## src/rtl/decn_scan_if.sv

```systemverilog
// Control/status bundle for the decn_scan one-hot decoder and scan sequencer.
// master drives the controls and observes the decoded outputs; slave is the decoder.
interface decn_scan_if #(
    parameter int N          = 3,
    parameter int PRESCALE_W = 8
);
    logic                  en;
    logic                  mode;
    logic [N-1:0]          a;
    logic                  load;
    logic [N-1:0]          last;
    logic [PRESCALE_W-1:0] div;

    logic [(1<<N)-1:0]     y;
    logic [N-1:0]          idx;
    logic                  busy;
    logic                  wrap;

    modport master (
        output en, mode, a, load, last, div,
        input  y, idx, busy, wrap
    );

    modport slave (
        input  en, mode, a, load, last, div,
        output y, idx, busy, wrap
    );
endinterface

```

## src/rtl/decn_scan.sv

```systemverilog
// Registered N-to-2^N one-hot decoder with direct-load and auto-scan modes.
// Define DECN_SCAN_EN to build the scan sequencer; otherwise a registered enable decoder with load.
module decn_scan #(
    parameter int N          = 3,
    parameter int PRESCALE_W = 8
) (
    input  logic     clk,
    input  logic     rst_n,
    decn_scan_if.slave bus
);
    localparam int W = 1 << N;

    typedef enum logic [1:0] {
        ST_OFF    = 2'd0,
        ST_DIRECT = 2'd1,
        ST_SCAN   = 2'd2
    } state_t;

    state_t                state_reg, state_next;
    logic [N-1:0]          idx_reg, idx_next;
    logic [PRESCALE_W-1:0] pre_reg, pre_next;
    logic [W-1:0]          y_reg, y_next;
    logic                  busy_reg, busy_next;
    logic                  wrap_reg, wrap_next;
    logic                  mode_eff;
    logic [W-1:0]          onehot;

`ifdef DECN_SCAN_EN
    assign mode_eff = bus.mode;
`else
    assign mode_eff = 1'b0;
    logic unused_scan;
    assign unused_scan = ^{bus.mode, bus.last, bus.div, pre_reg, state_reg};
`endif

    always_comb begin
        state_next = ST_OFF;
        if (bus.en) begin
            state_next = mode_eff ? ST_SCAN : ST_DIRECT;
        end
    end

    // Outputs are registered, so everything here describes the state being entered.
    always_comb begin
        idx_next  = idx_reg;
        pre_next  = '0;
        wrap_next = 1'b0;
        case (state_next)
            ST_DIRECT: begin
                if (bus.load) begin
                    idx_next = bus.a;
                end
            end
`ifdef DECN_SCAN_EN
            ST_SCAN: begin
                if ((state_reg != ST_SCAN) || bus.load) begin
                    // Entry or explicit jump restarts the dwell; load outranks the step.
                    idx_next = bus.load ? bus.a : '0;
                end else if (pre_reg == bus.div) begin
                    if (idx_reg >= bus.last) begin
                        idx_next  = '0;
                        wrap_next = 1'b1;
                    end else begin
                        idx_next = idx_reg + 1'b1;
                    end
                end else begin
                    pre_next = pre_reg + 1'b1;
                end
            end
`endif
            default: begin
            end
        endcase
    end

    generate
        for (genvar gi = 0; gi < W; gi++) begin : g_dec
            assign onehot[gi] = (idx_next == N'(gi));
        end
    endgenerate

    always_comb begin
        y_next = '0;
        if (state_next != ST_OFF) begin
            y_next = onehot;
        end
`ifdef DECN_SCAN_EN
        busy_next = (state_next == ST_SCAN);
`else
        busy_next = 1'b0;
`endif
    end

    always_ff @(posedge clk or negedge rst_n) begin
        if (!rst_n) begin
            state_reg <= ST_OFF;
            idx_reg   <= '0;
            pre_reg   <= '0;
            y_reg     <= '0;
            busy_reg  <= 1'b0;
            wrap_reg  <= 1'b0;
        end else begin
            state_reg <= state_next;
            idx_reg   <= idx_next;
            pre_reg   <= pre_next;
            y_reg     <= y_next;
            busy_reg  <= busy_next;
            wrap_reg  <= wrap_next;
        end
    end

    assign bus.y    = y_reg;
    assign bus.idx  = idx_reg;
    assign bus.busy = busy_reg;
    assign bus.wrap = wrap_reg;
endmodule

```

## src/flat_wrapper.sv

```systemverilog
// flat-port wrapper written by rule: the top's interface ports become plain ports
module decn_scan_flat 
#(
    parameter int N          = 3,
    parameter int PRESCALE_W = 8
)
  (clk, rst_n, bus_en, bus_mode, bus_a, bus_load, bus_last, bus_div, bus_y, bus_idx, bus_busy, bus_wrap);
  decn_scan_if #(.N(N), .PRESCALE_W(PRESCALE_W)) bus_i ();
  input  logic clk;
  input  logic rst_n;
  input wire logic [$bits(bus_i.en)-1:0] bus_en;
  input wire logic [$bits(bus_i.mode)-1:0] bus_mode;
  input wire logic [$bits(bus_i.a)-1:0] bus_a;
  input wire logic [$bits(bus_i.load)-1:0] bus_load;
  input wire logic [$bits(bus_i.last)-1:0] bus_last;
  input wire logic [$bits(bus_i.div)-1:0] bus_div;
  output wire logic [$bits(bus_i.y)-1:0] bus_y;
  output wire logic [$bits(bus_i.idx)-1:0] bus_idx;
  output wire logic [$bits(bus_i.busy)-1:0] bus_busy;
  output wire logic [$bits(bus_i.wrap)-1:0] bus_wrap;
  assign bus_i.en = bus_en;
  assign bus_i.mode = bus_mode;
  assign bus_i.a = bus_a;
  assign bus_i.load = bus_load;
  assign bus_i.last = bus_last;
  assign bus_i.div = bus_div;
  assign bus_y = bus_i.y;
  assign bus_idx = bus_i.idx;
  assign bus_busy = bus_i.busy;
  assign bus_wrap = bus_i.wrap;
  decn_scan #(.N(N), .PRESCALE_W(PRESCALE_W)) u_core (.clk(clk), .rst_n(rst_n), .bus(bus_i));
endmodule
```

## config.mk

```make
export PLATFORM = asap7
export DESIGN_NAME = decn_scan_flat
export DESIGN_NICKNAME = d
export VERILOG_FILES = /design/src/rtl/decn_scan_if.sv /design/src/rtl/decn_scan.sv /design/src/flat_wrapper.sv
export SDC_FILE = /design/constraint.sdc
export NUM_CORES = 1
export LEC_CHECK = 0
export BUFFER_PORTS_ARGS = -buffer_cell BUFx2_ASAP7_75t_R
export CORE_MARGIN = 1
export CORE_UTILIZATION = 38
export CORNER = TC
export DETAILED_ROUTE_END_ITERATION = 10
export PLACE_DENSITY = 0.77
export SETUP_SLACK_MARGIN = 15.0
export SLEW_MARGIN = 0
export SYNTH_ARGS = -nofsm -noshare
export SYNTH_HDL_FRONTEND = slang
export SYNTH_SLANG_ARGS = --single-unit
```

## constraint.sdc

```tcl
# times in ps, capacitances in fF
create_clock -name clk -period 270 [get_ports clk]
set_clock_uncertainty 10 [all_clocks]
set_input_delay 54 -clock clk [delete_from_list [all_inputs] [get_ports clk]]
set_output_delay 54 -clock clk [all_outputs]
set_load 2 [all_outputs]
```

### After elaboration in Yosys (flattened, before gate mapping)

Index checks and enable logic that the tools add are counted.

* equal/unequal tests: 8
* mux-type cells: 4
* reductions and logical operators: 2

Operators with widths (number)
* $eq A3 B3 Y1 const B: 4
* $mux W8: 1
* $eq A3 B2 Y1 const B: 2
* $mux W3: 2
* $eq A3 B1 Y1 const B: 1
* $logic_not A3 Y1: 1
* $eq A2 B1 Y1 const B: 1
* $reduce_bool A2 Y1: 1
* $mux W1: 1

* bits in registers: 11

### Logic depth before layout (Yosys ltp)

Gate-level depths: netlist of run 1.

* word-level depth: 5
* gate-level depth with buffers: 4
* gate-level depth less buffers: 3

### Worst setup path before layout of run 1

OpenSTA, ideal clock, no wires.

* path kind: flip-flop to flip-flop
* from: register u_core.idx_reg[1] (netlist: u_core.bus.idx[1])
* to: register u_core.y_reg[6] (netlist: u_core.bus.y[6])
* slack: 84.6 ps
* library setup time: 19.6 ps
* data required time: 240.4 ps
* arrival time: 155.8 ps
* period minus slack after synthesis: 185.4 ps
* stages on the path, launching flop included: 4
* buffers on the path: 0
* path through: DFFASRHQNx1 > INVx1 > AND4x1 > OA211x2

* word-level cells in the longest chain between the ends: 4

Ends and longest elaborated chain
* from (decl): line decn_scan.sv:20 `logic [N-1:0] idx_reg, idx_next;`
* from (signal assigned): line decn_scan.sv:104 `idx_reg <= idx_next;`
* $mux W3: line decn_scan.sv:50 `if (bus.load) begin`
* $mux W3 (*): line decn_scan.sv:48 `case (state_next)`
* $eq A3 B3 Y1 (*): line decn_scan.sv:78 `assign onehot[gi] = (idx_next == N'(gi));`
* $mux W8 (*): line decn_scan.sv:84 `if (state_next != ST_OFF) begin`
* named net u_core.y_next[6]: line decn_scan.sv:22 `logic [W-1:0] y_reg, y_next;`
* to (signal assigned): line decn_scan.sv:106 `y_reg <= y_next;`
* to (decl): line decn_scan.sv:22

Mark *: on every way through the listed nets, which the timed path passes. The rest lies on a longest branch.

### Worst setup path after layout of run 1

* from: register u_core.idx_reg[2] (netlist: u_core.bus.idx[2])
* to: output port bus_idx[2]

RTL lines
* to (decl): line flat_wrapper.sv:18 `output wire logic [$bits(bus_i.idx)-1:0] bus_idx;`

No word-level cell between the ends.

==> parameters.txt, run 1 <==
Parameter                              Value

STA
  Setup TNS ... 0 ps
  Final Critical Period ... 227 ps
  Relative slew slack ... 81.8%
  RSZ-0062 raised after global routing ... false
  Max-slew violation total from the final report ... 0
  Least-Margin Pin Slew ... 58.1 ps
  Final setup viols ... 0
  Final period util ... 84.2%
  Final hold viol count ... 0
  Final hold slack ... 0.0514 ps
  Maximum clock frequency ... 4.40 GHz

Global route
  Global router's overall resource usage ... 3.98%
  Wire length of the first global-routing pass ... 225 um
  Pin count of the biggest net entering global routing ... 12
  Number of global-route vias before repair ... 587
  Congestion Overflow GR ... 0

Min path
  Worst Hold Class ... input port to asynchronous set/reset pin

Setup path
  Reg-to-reg setup timing slack ... 79 ps
  Launching element type of the critical path ... register
  R2R Path Start ... u_core.bus.idx[1]
  Category of the worst setup path capture point ... primary output
  Worst endpoint data arrival time ... 163 ps
  Worst endpoint required time ... 206 ps
  Worst-case reg-to-reg path depth ... 3
  Crit Path Class ... register to primary output
  R2r endpoint ... u_core.bus.y[6]
  Crit Path Max Fanout ... 5

Final layout
  Antenna diode count ... 0
  Area Overhead vs Synth ... 32.1%
  Flip-flop count of the largest register, all copies and words added ... 8
  Share of cells above drive strength 1 ... 39.8%
  Fill cell count ... 133
  # nets final ... 113

CTS
  Number of cells upsized or downsized after cts ... 0
  Clock latency at the later pin of the worst-skew pair ... 39 ps
  Total setup buffers inserted after CTS ... 0
  CTS tree ... built
  Longest Clk Path Bufs ... 2
  Count of hold buffers inserted by post-cts repair ... 0
  Clock H-tree levels ... 1
  CTS Sinks ... 11
  Cell chosen for the clock root ... BUFx2
  Clock-pin slew of the registers on the worst-case setup and hold paths ... 21 ps
  Number of clock buffers inserted by TritonCTS ... 3

Drt
  DR iter-0 viols ... 12
  Detailed-routing iteration count for the pre-antenna-repair pass ... 2
  Total routed wirelength ... 126 um
  ANT nets after route ... 0
  Remaining design rule violation count ... 0
  WL/cell ... 0.992 um
  Detailed-route vias per instance ... 4.50
  Number of vias in the routed layout ... 571

Synthesis
  Post-synthesis register bit count ... 11
  Cell area after synthesis ... 8.46 sq um
  Syn Area/Cell ... 0.132 sq um
  Yosys top cell by area ... DFFASRHQNx1
  Most frequent cells after synthesis ... INVx1, DFFASRHQNx1, OA21x2
  Primary FF master, synth ... DFFASRHQNx1
  Leading cell type by number of instances after synthesis ... INVx1
  Fraction of post-synthesis cell area in the top cell type by area ... 49.3%
  Most area-consuming cells after synthesis ... DFFASRHQNx1, OA21x2, INVx1
  Count of synthesis-stage warnings from yosys ... 1
  Number of distinct library cells after synthesis ... 20
  Asr flop ratio synth ... 100%
  Syn Inst Count ... 64
  Sequential area share after synthesis ... 49.3%

Floorplan
  Width of the die ... 6.72 um
  Ports placed on the boundary ... 32
  Starting density of the core ... 39.7%
  Placement Rows ... 17
  Die Y ... 6.72 um
  Placeable core region ... 21.3 sq um
  Die area ... 45.1 sq um

Placement
  Detailed placement HPWL ... 107 um
  Port bufs ... 17
  Weighted congestion reported at the end of routability-driven placement ... 0.494

Power and ir drop
  Largest vdd supply drop ... 2.52 mV
  Post-layout total power ... 0.0938 mW
  LEAKAGE ... 7.20 nW
  Total power density per cell area ... 8400 mW/mm^2

Job
  Number of max-capacitance violations reported ... 0

Outcome
  Status ... finished clean
==> per-layer routing <==
layer  GRT usage [%]  routed length [um]  share of wire, %
M2              6.75                  41                33
M3              7.55                  58                46
M4              3.21                  20                16
M5              2.29                   6               4.8
M6                 0                   0                 0
M7                 0                   0                 0
==> stage by stage <==
stage / area [sq um] / worst slack (ps) / util [%] / instances
detailed placement: 10.9 / 66.5 / 51.0 / 123
floorplan: 8.94 / 84.6 / - / 75
global placement: 10.9 / 69.9 / 51.0 / 123
CTS: 11.2 / 40.6 / 52.4 / 127
global route: 11.2 / 36.1 / 52.4 / 127
finish: 11.2 / 42.5 / 52.4 / 127
==> power by group <==
| part | internal [mW] | switching, mW |
|---|---|---|
| clock | 0.0150 | 0.0153 |
| sequential | 0.0360 | 0.00310 |
| combinational | 0.0111 | 0.0133 |
==> layout make-up <==
type                            count  area (sq um)  share of cell area (%)
Tap cell                           34         0.991                    8.88
Multi-Input combinational cell     32          3.19                    28.6
Sequential cell                    11          4.17                    37.3
Inverter                           16         0.714                    6.40
Clock buffer                        4         0.292                    2.61
Timing Repair Buffer               17          1.24                    11.1
Tie cell                           13         0.569                    5.09
==> worst max-delay path by stage <==
stage                     cells after the start               to  slack (ps)               from
final                                         2       bus_idx[2]          43  u_core.bus.idx[2]
after global routing                          2       bus_idx[2]          36  u_core.bus.idx[2]
after CTS                                     2       bus_idx[2]          41  u_core.bus.idx[2]
after detailed placement                      4  u_core.bus.y[6]          67           bus_load
after global placement                        4  u_core.bus.y[6]          70           bus_load
after floorplan                               3  u_core.bus.y[6]          85  u_core.bus.idx[1]
==> worst max-delay path, cell delays in order, from the launching register on <==
cell	delay, ps
DFFASRHQNx1	78
INVx1	21
BUFx2	25
==> layout by cell type (no fill, tap or decap), drive strengths merged <==
| master | synthesis | routed |
|---|---|---|
| AND3 | 7 | 7 |
| AO32 | 1 | 1 |
| OA21 | 8 | 8 |
| INV | 16 | 16 |
| AND2 | 4 | 4 |
| OA22 | 1 | 1 |
| DFFASRHQN | 11 | 11 |
| OA211 | 1 | 1 |
| AO21 | 1 | 1 |
| NOR3 | 1 | 1 |
| NOR2 | 2 | 2 |
| BUF | 3 | 21 |
| NAND2 | 5 | 5 |
| TIELO | 1 | 2 |
| TIEHI | 1 | 11 |
| AND4 | 1 | 1 |
==> logic make-up after synthesis <==
kind of cell    share of synthesized area (%)
buf+inv                                  11.9
flops                                    49.3
other cells                              1.03
compound gates                           15.2
simple gates                             22.6
(Power assumes the default switching activity.)
==> run 2: changes to the inputs <==
==> constraint.sdc (replaced) <==
# times in ps, capacitances in fF
create_clock -name clk -period 220 [get_ports clk]
set_clock_uncertainty 10 [all_clocks]
set_input_delay 44 -clock clk [delete_from_list [all_inputs] [get_ports clk]]
set_output_delay 44 -clock clk [all_outputs]
set_load 2 [all_outputs]
==> parameters.txt, run 2 (synthesis results as in run 1) <==
Parameter                              Value

Outcome
  Status ... finished clean

STA
  Least-Margin Pin Slew ... 47.9 ps
  Max-slew violation total from the final report ... 0
  Final period util ... 90.9%
  Final setup viols ... 0
  Setup TNS ... 0 ps
  Final Critical Period ... 200 ps
  Final hold viol count ... 0
  Maximum clock frequency ... 5.00 GHz
  Relative slew slack ... 85.0%
  RSZ-0062 raised after global routing ... false

Job
  Number of max-capacitance violations reported ... 0

Drt
  Routed length on M2 ... 42 um
  DR iter-0 viols ... 12
  Number of vias in the routed layout ... 594
  Total routed wirelength ... 134 um
  Length of routed M3 wiring ... 64 um
  ANT nets after route ... 0
  Remaining design rule violation count ... 0
  Wire length on M4 ... 21 um
  Detailed-routing iteration count for the pre-antenna-repair pass ... 2
  WL/cell ... 1.02 um
  Detailed-route vias per instance ... 4.53

Placement
  Detailed placement HPWL ... 107 um
  Port bufs ... 17
  Weighted congestion reported at the end of routability-driven placement ... 0.494
  Placed Cells incl. Taps ... 123

CTS
  CTS Sinks ... 11
  Clock latency at the later pin of the worst-skew pair ... 39 ps
  Clock-pin slew of the registers on the worst-case setup and hold paths ... 20 ps
  CTS tree ... built
  Cell chosen for the clock root ... BUFx2
  Longest Clk Path Bufs ... 2
  Clock H-tree levels ... 1
  Number of clock buffers inserted by TritonCTS ... 3

Final layout
  # nets final ... 117
  Flip-flop count of the largest register, all copies and words added ... 8
  Fill cell count ... 136
  Antenna diode count ... 0
  Share of cells above drive strength 1 ... 43.3%
  Top library cells by usage in the layout, fill and taps aside ... BUFx2, INVx1, DFFASRHQNx1, TIEHIx1, OA21x2
  Final instance count without filler cells ... 131
  Most common cell after layout, fill and taps aside ... BUFx2
  Area Overhead vs Synth ... 36.4%

Global route
  Number of global-route vias before repair ... 623
  Global router's overall resource usage ... 4.20%
  Pin count of the biggest net entering global routing ... 12
  Congestion Overflow GR ... 0
  Wire length of the first global-routing pass ... 237 um

Setup path
  Cell class contributing the biggest share of worst-path delay ... flip-flops
  Crit Path Class ... register to primary output
  Crit Path Max Fanout ... 3
  Worst endpoint required time ... 166 ps
  Launching element type of the critical path ... register
  Category of the worst setup path capture point ... primary output
  Critical-path cell list ... INVx2 -> BUFx2
  Critical path's largest stage delay ... 67 ps
  Worst endpoint data arrival time ... 146 ps
  Slowest library cell on the worst path ... DFFASRHQNx1
  Buffers & Inverters on Critical Path ... 2

Floorplan
  Placement Rows ... 17
  Placeable core region ... 21.3 sq um
  Ports placed on the boundary ... 32
  Die Y ... 6.72 um
  Starting density of the core ... 39.7%
  Die area ... 45.1 sq um
  Width of the die ... 6.72 um

Power and ir drop
  Largest vdd supply drop ... 3.08 mV
  Total power density per cell area ... 10400 mW/mm^2
  LEAKAGE ... 7.66 nW

Min path
  Worst Hold Class ... input port to asynchronous set/reset pin
-- run 2: cell types whose count changed in the layout (fill, tap and decap cells not counted) --
cell	before	now
BUFx3	0	4
INVx1	15	14
INVx2	1	2
-- run 2: worst paths after layout --
path	end	from	cells after the start	slack (ps)
max	bus_idx[1]	u_core.bus.idx[1]	2	20
min	u_core.bus.y[0]	rst_n	2	5
max reg2reg	u_core.bus.y[7]	u_core.bus.idx[1]	4	30
min reg2reg	u_core.bus.idx[1]	u_core.bus.idx[1]	2	69
max in group asynchronous	u_core.bus.y[7]	rst_n	2	178
min in group clk	u_core.bus.idx[0]	bus_a[0]	2	20
-- run 2: worst register-to-register path: cells and delay by family, from the launching register on --
kind / cells / stage delay (ps)
AOI/OAI and AO/OA: 1 / 28
buffers and inverters: 1 / 27
DFF: 1 / 67
and+or+nand+nor: 2 / 40
-- run 2: final cells by class --
type                            instances  area [sq um]  share of cell area [%]
Clock buffer                            4         0.292                    2.53
Inverter                               16         0.729                    6.32
Timing Repair Buffer                   21          1.59                    13.8
Sequential cell                        11          4.17                    36.2
Tap cell                               34         0.991                    8.60
Tie cell                               13         0.569                    4.93
Multi-Input combinational cell         32          3.19                    27.7
-- run 2: layer usage --
layer / track usage (%) / part of all wire (%)
M2: 7.19 / 31
M3: 8.21 / 48
M4: 3.11 / 16
M5: 2.29 / 4.5
M6: 0 / 0
M7: 0 / 0
-- run 2: per-stage QoR --
step / hold WS, ps / setup WS (ps) / power (mW) / instance area [sq um] / utilization (%)
floorplan: 12.8 / 34.6 / 0.0706 / 8.94 / -
global placement: 37.7 / 29.9 / 0.0787 / 10.9 / 51.0
detailed placement: 37.9 / 26.5 / 0.0792 / 10.9 / 51.0
CTS: 5.78 / 17.0 / 0.119 / 11.5 / 54.0
global route: 6.79 / 15.2 / 0.124 / 11.5 / 54.1
finish: 5.14 / 19.9 / 0.119 / 11.5 / 54.1
-- run 2: what timing repair did --
| action | 4_1_cts | 5_1_grt |
|---|---|---|
| endpoints found under the hold margin | 11 | 0 |
| gates resized for setup | 0 | 2 |
| gates cloned | 0 | 0 |
| hold buffers | 1 | 0 |
| setup endpoints to repair | 3 | 2 |
| setup buffers | 3 | 0 |
-- run 2: power breakdown --
group	switching, mW	internal (mW)	total (mW)
combinational	0.0193	0.0166	0.0359
sequential	0.00206	0.0441	0.0462
clock	0.0190	0.0184	0.0374
==> run 3: changes to the inputs <==
--- a/config.mk
+++ b/config.mk
@@ -10,7 +10,7 @@
 export CORE_UTILIZATION = 38
 export CORNER = TC
 export DETAILED_ROUTE_END_ITERATION = 10
-export PLACE_DENSITY = 0.77
+export PLACE_DENSITY_LB_ADDON = 0.3
 export SETUP_SLACK_MARGIN = 15.0
 export SLEW_MARGIN = 0
 export SYNTH_ARGS = -nofsm -noshare
==> constraint.sdc (replaced) <==
# times in ps, capacitances in fF
create_clock -name clk -period 170 [get_ports clk]
set_clock_uncertainty 10 [all_clocks]
set_input_delay 34 -clock clk [delete_from_list [all_inputs] [get_ports clk]]
set_output_delay 34 -clock clk [all_outputs]
set_load 2 [all_outputs]
==> parameters.txt, run 3 (synthesis results as in run 1) <==
Parameter                              Value

Placement
  Port bufs ... 17
  Placed standard-cell area ... 11.6 sq um
  Placed Cells incl. Taps ... 130
  Setup WS pre-CTS ... -7.46 ps
  Detailed placement HPWL ... 117 um
  Weighted congestion reported at the end of routability-driven placement ... 0.457

Floorplan
  Ports placed on the boundary ... 32
  Die area ... 45.1 sq um
  Die Y ... 6.72 um
  Width of the die ... 6.72 um
  Placement Rows ... 17
  Placeable core region ... 21.3 sq um
  Starting density of the core ... 39.7%

Min path
  Min-delay src ... bus_a[2]
  Worst Hold Class ... input port to register
  Hold Crit Endpoint ... u_core.bus.idx[2]
  Number of cells traversed by the worst hold path ... 2

STA
  Max-slew violation total from the final report ... 0
  Worst Slack Setup Final ... -32.6 ps
  Setup TNS ... -197 ps
  Final hold viol count ... 0
  Least-Margin Pin Slew ... 66.3 ps
  RSZ-0062 raised after global routing ... true
  Final hold slack ... 7.72 ps
  Final setup viols ... 19
  Maximum clock frequency ... 4.94 GHz
  Relative slew slack ... 79.3%
  Final Critical Period ... 203 ps
  Final period util ... 119%

Setup path
  Worst-case reg-to-reg path depth ... 4
  Crit Path Max Fanout ... 2
  Reg-to-reg setup timing slack ... -20 ps
  Buffers & Inverters on Critical Path ... 3
  Critical-path cell list ... INVx2 -> BUFx3 -> BUFx6f
  R2R Path Start ... u_core.bus.idx[1]
  Cell class contributing the biggest share of worst-path delay ... flip-flops
  Slowest library cell on the worst path ... DFFASRHQNx1
  R2r endpoint ... u_core.bus.y[7]
  Category of the worst setup path capture point ... primary output
  Launching element type of the critical path ... register
  Critical path's largest stage delay ... 68 ps
  Worst endpoint required time ... 126 ps
  Worst endpoint data arrival time ... 159 ps
  Crit Path Class ... register to primary output

Power and ir drop
  Total power density per cell area ... 13400 mW/mm^2
  LEAKAGE ... 9.93 nW
  Largest vdd supply drop ... 4.66 mV
  Post-layout total power ... 0.174 mW

Drt
  Wire length on M4 ... 14 um
  Routed length on M2 ... 47 um
  Length of routed M3 wiring ... 75 um
  Number of vias in the routed layout ... 682
  ANT nets after route ... 0
  WL/cell ... 1.06 um
  Total routed wirelength ... 149 um
  Detailed-routing iteration count for the pre-antenna-repair pass ... 1
  DR iter-0 viols ... 0
  Detailed-route vias per instance ... 4.84
  Remaining design rule violation count ... 0

Global route
  M4 track demand over resource ... 1.55%
  Wire length of the first global-routing pass ... 250 um
  Global routing's busiest layer ... M3
  Pin count of the biggest net entering global routing ... 12
  Congestion Overflow GR ... 0
  M2 track utilization from global routing ... 7.71%
  M3 track demand over resource in global routing ... 9.52%
  Global router's overall resource usage ... 4.50%
  Number of global-route vias before repair ... 649

Final layout
  # nets final ... 127
  Non-Filler Cell Area, Final ... 13.0 sq um
  End-of-flow core utilization ... 60.8%
  Final instance count without filler cells ... 141
  Flip-flop count of the largest register, all copies and words added ... 8
  Fill cell count ... 126
  Antenna diode count ... 0
  Top library cells by usage in the layout, fill and taps aside ... BUFx3, INVx1, BUFx2
  Area Overhead vs Synth ... 53.3%
  Most common cell after layout, fill and taps aside ... BUFx3
  Share of cells above drive strength 1 ... 51.4%

CTS
  Number of clock buffers inserted by TritonCTS ... 3
  Clock latency at the later pin of the worst-skew pair ... 40 ps
  Cell chosen for the clock root ... BUFx2
  CTS Sinks ... 11
  Clock-pin slew of the registers on the worst-case setup and hold paths ... 22 ps
  Longest Clk Path Bufs ... 2
  CTS tree ... built
  Clock H-tree levels ... 1

Outcome
  Violated checks ... negative setup slack
  Status ... finished, violations left

Job
  Number of max-capacitance violations reported ... 0
## run 3: cell count changes in the layout (fill, tap and decap cells not counted), sizes merged
cell / delta
BUF: +10
## run 3: repair_timing
action,CTS,global route
gates resized for setup,17,2
hold buffers,2,0
endpoints found under the setup margin,20,21
endpoints found under the hold margin,11,0
pin swaps,5,2
setup buffers,5,0
## run 3: final cells by class
| cell class | instances | area [sq um] | share of cell area [%] |
|---|---|---|---|
| tie | 13 | 0.569 | 4.39 |
| inverter | 16 | 0.744 | 5.74 |
| tap | 34 | 0.991 | 7.65 |
| clock buffer | 4 | 0.292 | 2.25 |
| timing repair buffer | 31 | 2.89 | 22.3 |
| sequential | 11 | 4.17 | 32.2 |
| multi-input combinational | 32 | 3.31 | 25.5 |
## run 3: power breakdown
part	internal (mW)	total [mW]	switching [mW]	leakage, nW
clock	0.0238	0.0493	0.0255	0.273
sequential	0.0571	0.0594	0.00237	1.71
combinational	0.0361	0.0655	0.0294	7.95
## run 3: how the worst max path moves through the flow
stage | startpoint | to | slack (ps) | cells after the start
after global placement | u_core.bus.idx[0] | u_core.bus.idx[0] | -7 | 4
after global routing | u_core.bus.idx[1] | bus_idx[1] | -37 | 3
after CTS | u_core.bus.idx[1] | bus_idx[1] | -31 | 3
after detailed placement | u_core.bus.idx[0] | u_core.bus.idx[0] | -7 | 4
final | u_core.bus.idx[1] | bus_idx[1] | -33 | 3
after floorplan | u_core.bus.idx[1] | u_core.bus.y[6] | -8 | 3
## run 3: layer usage
layer | vias to the layer above | part of all wire [%]
M7 | - | 0
M6 | 0 | 0
M5 | 0 | 8.1
M4 | 12 | 9.4
M3 | 35 | 50
M2 | 365 | 32
M1 | 270 | -
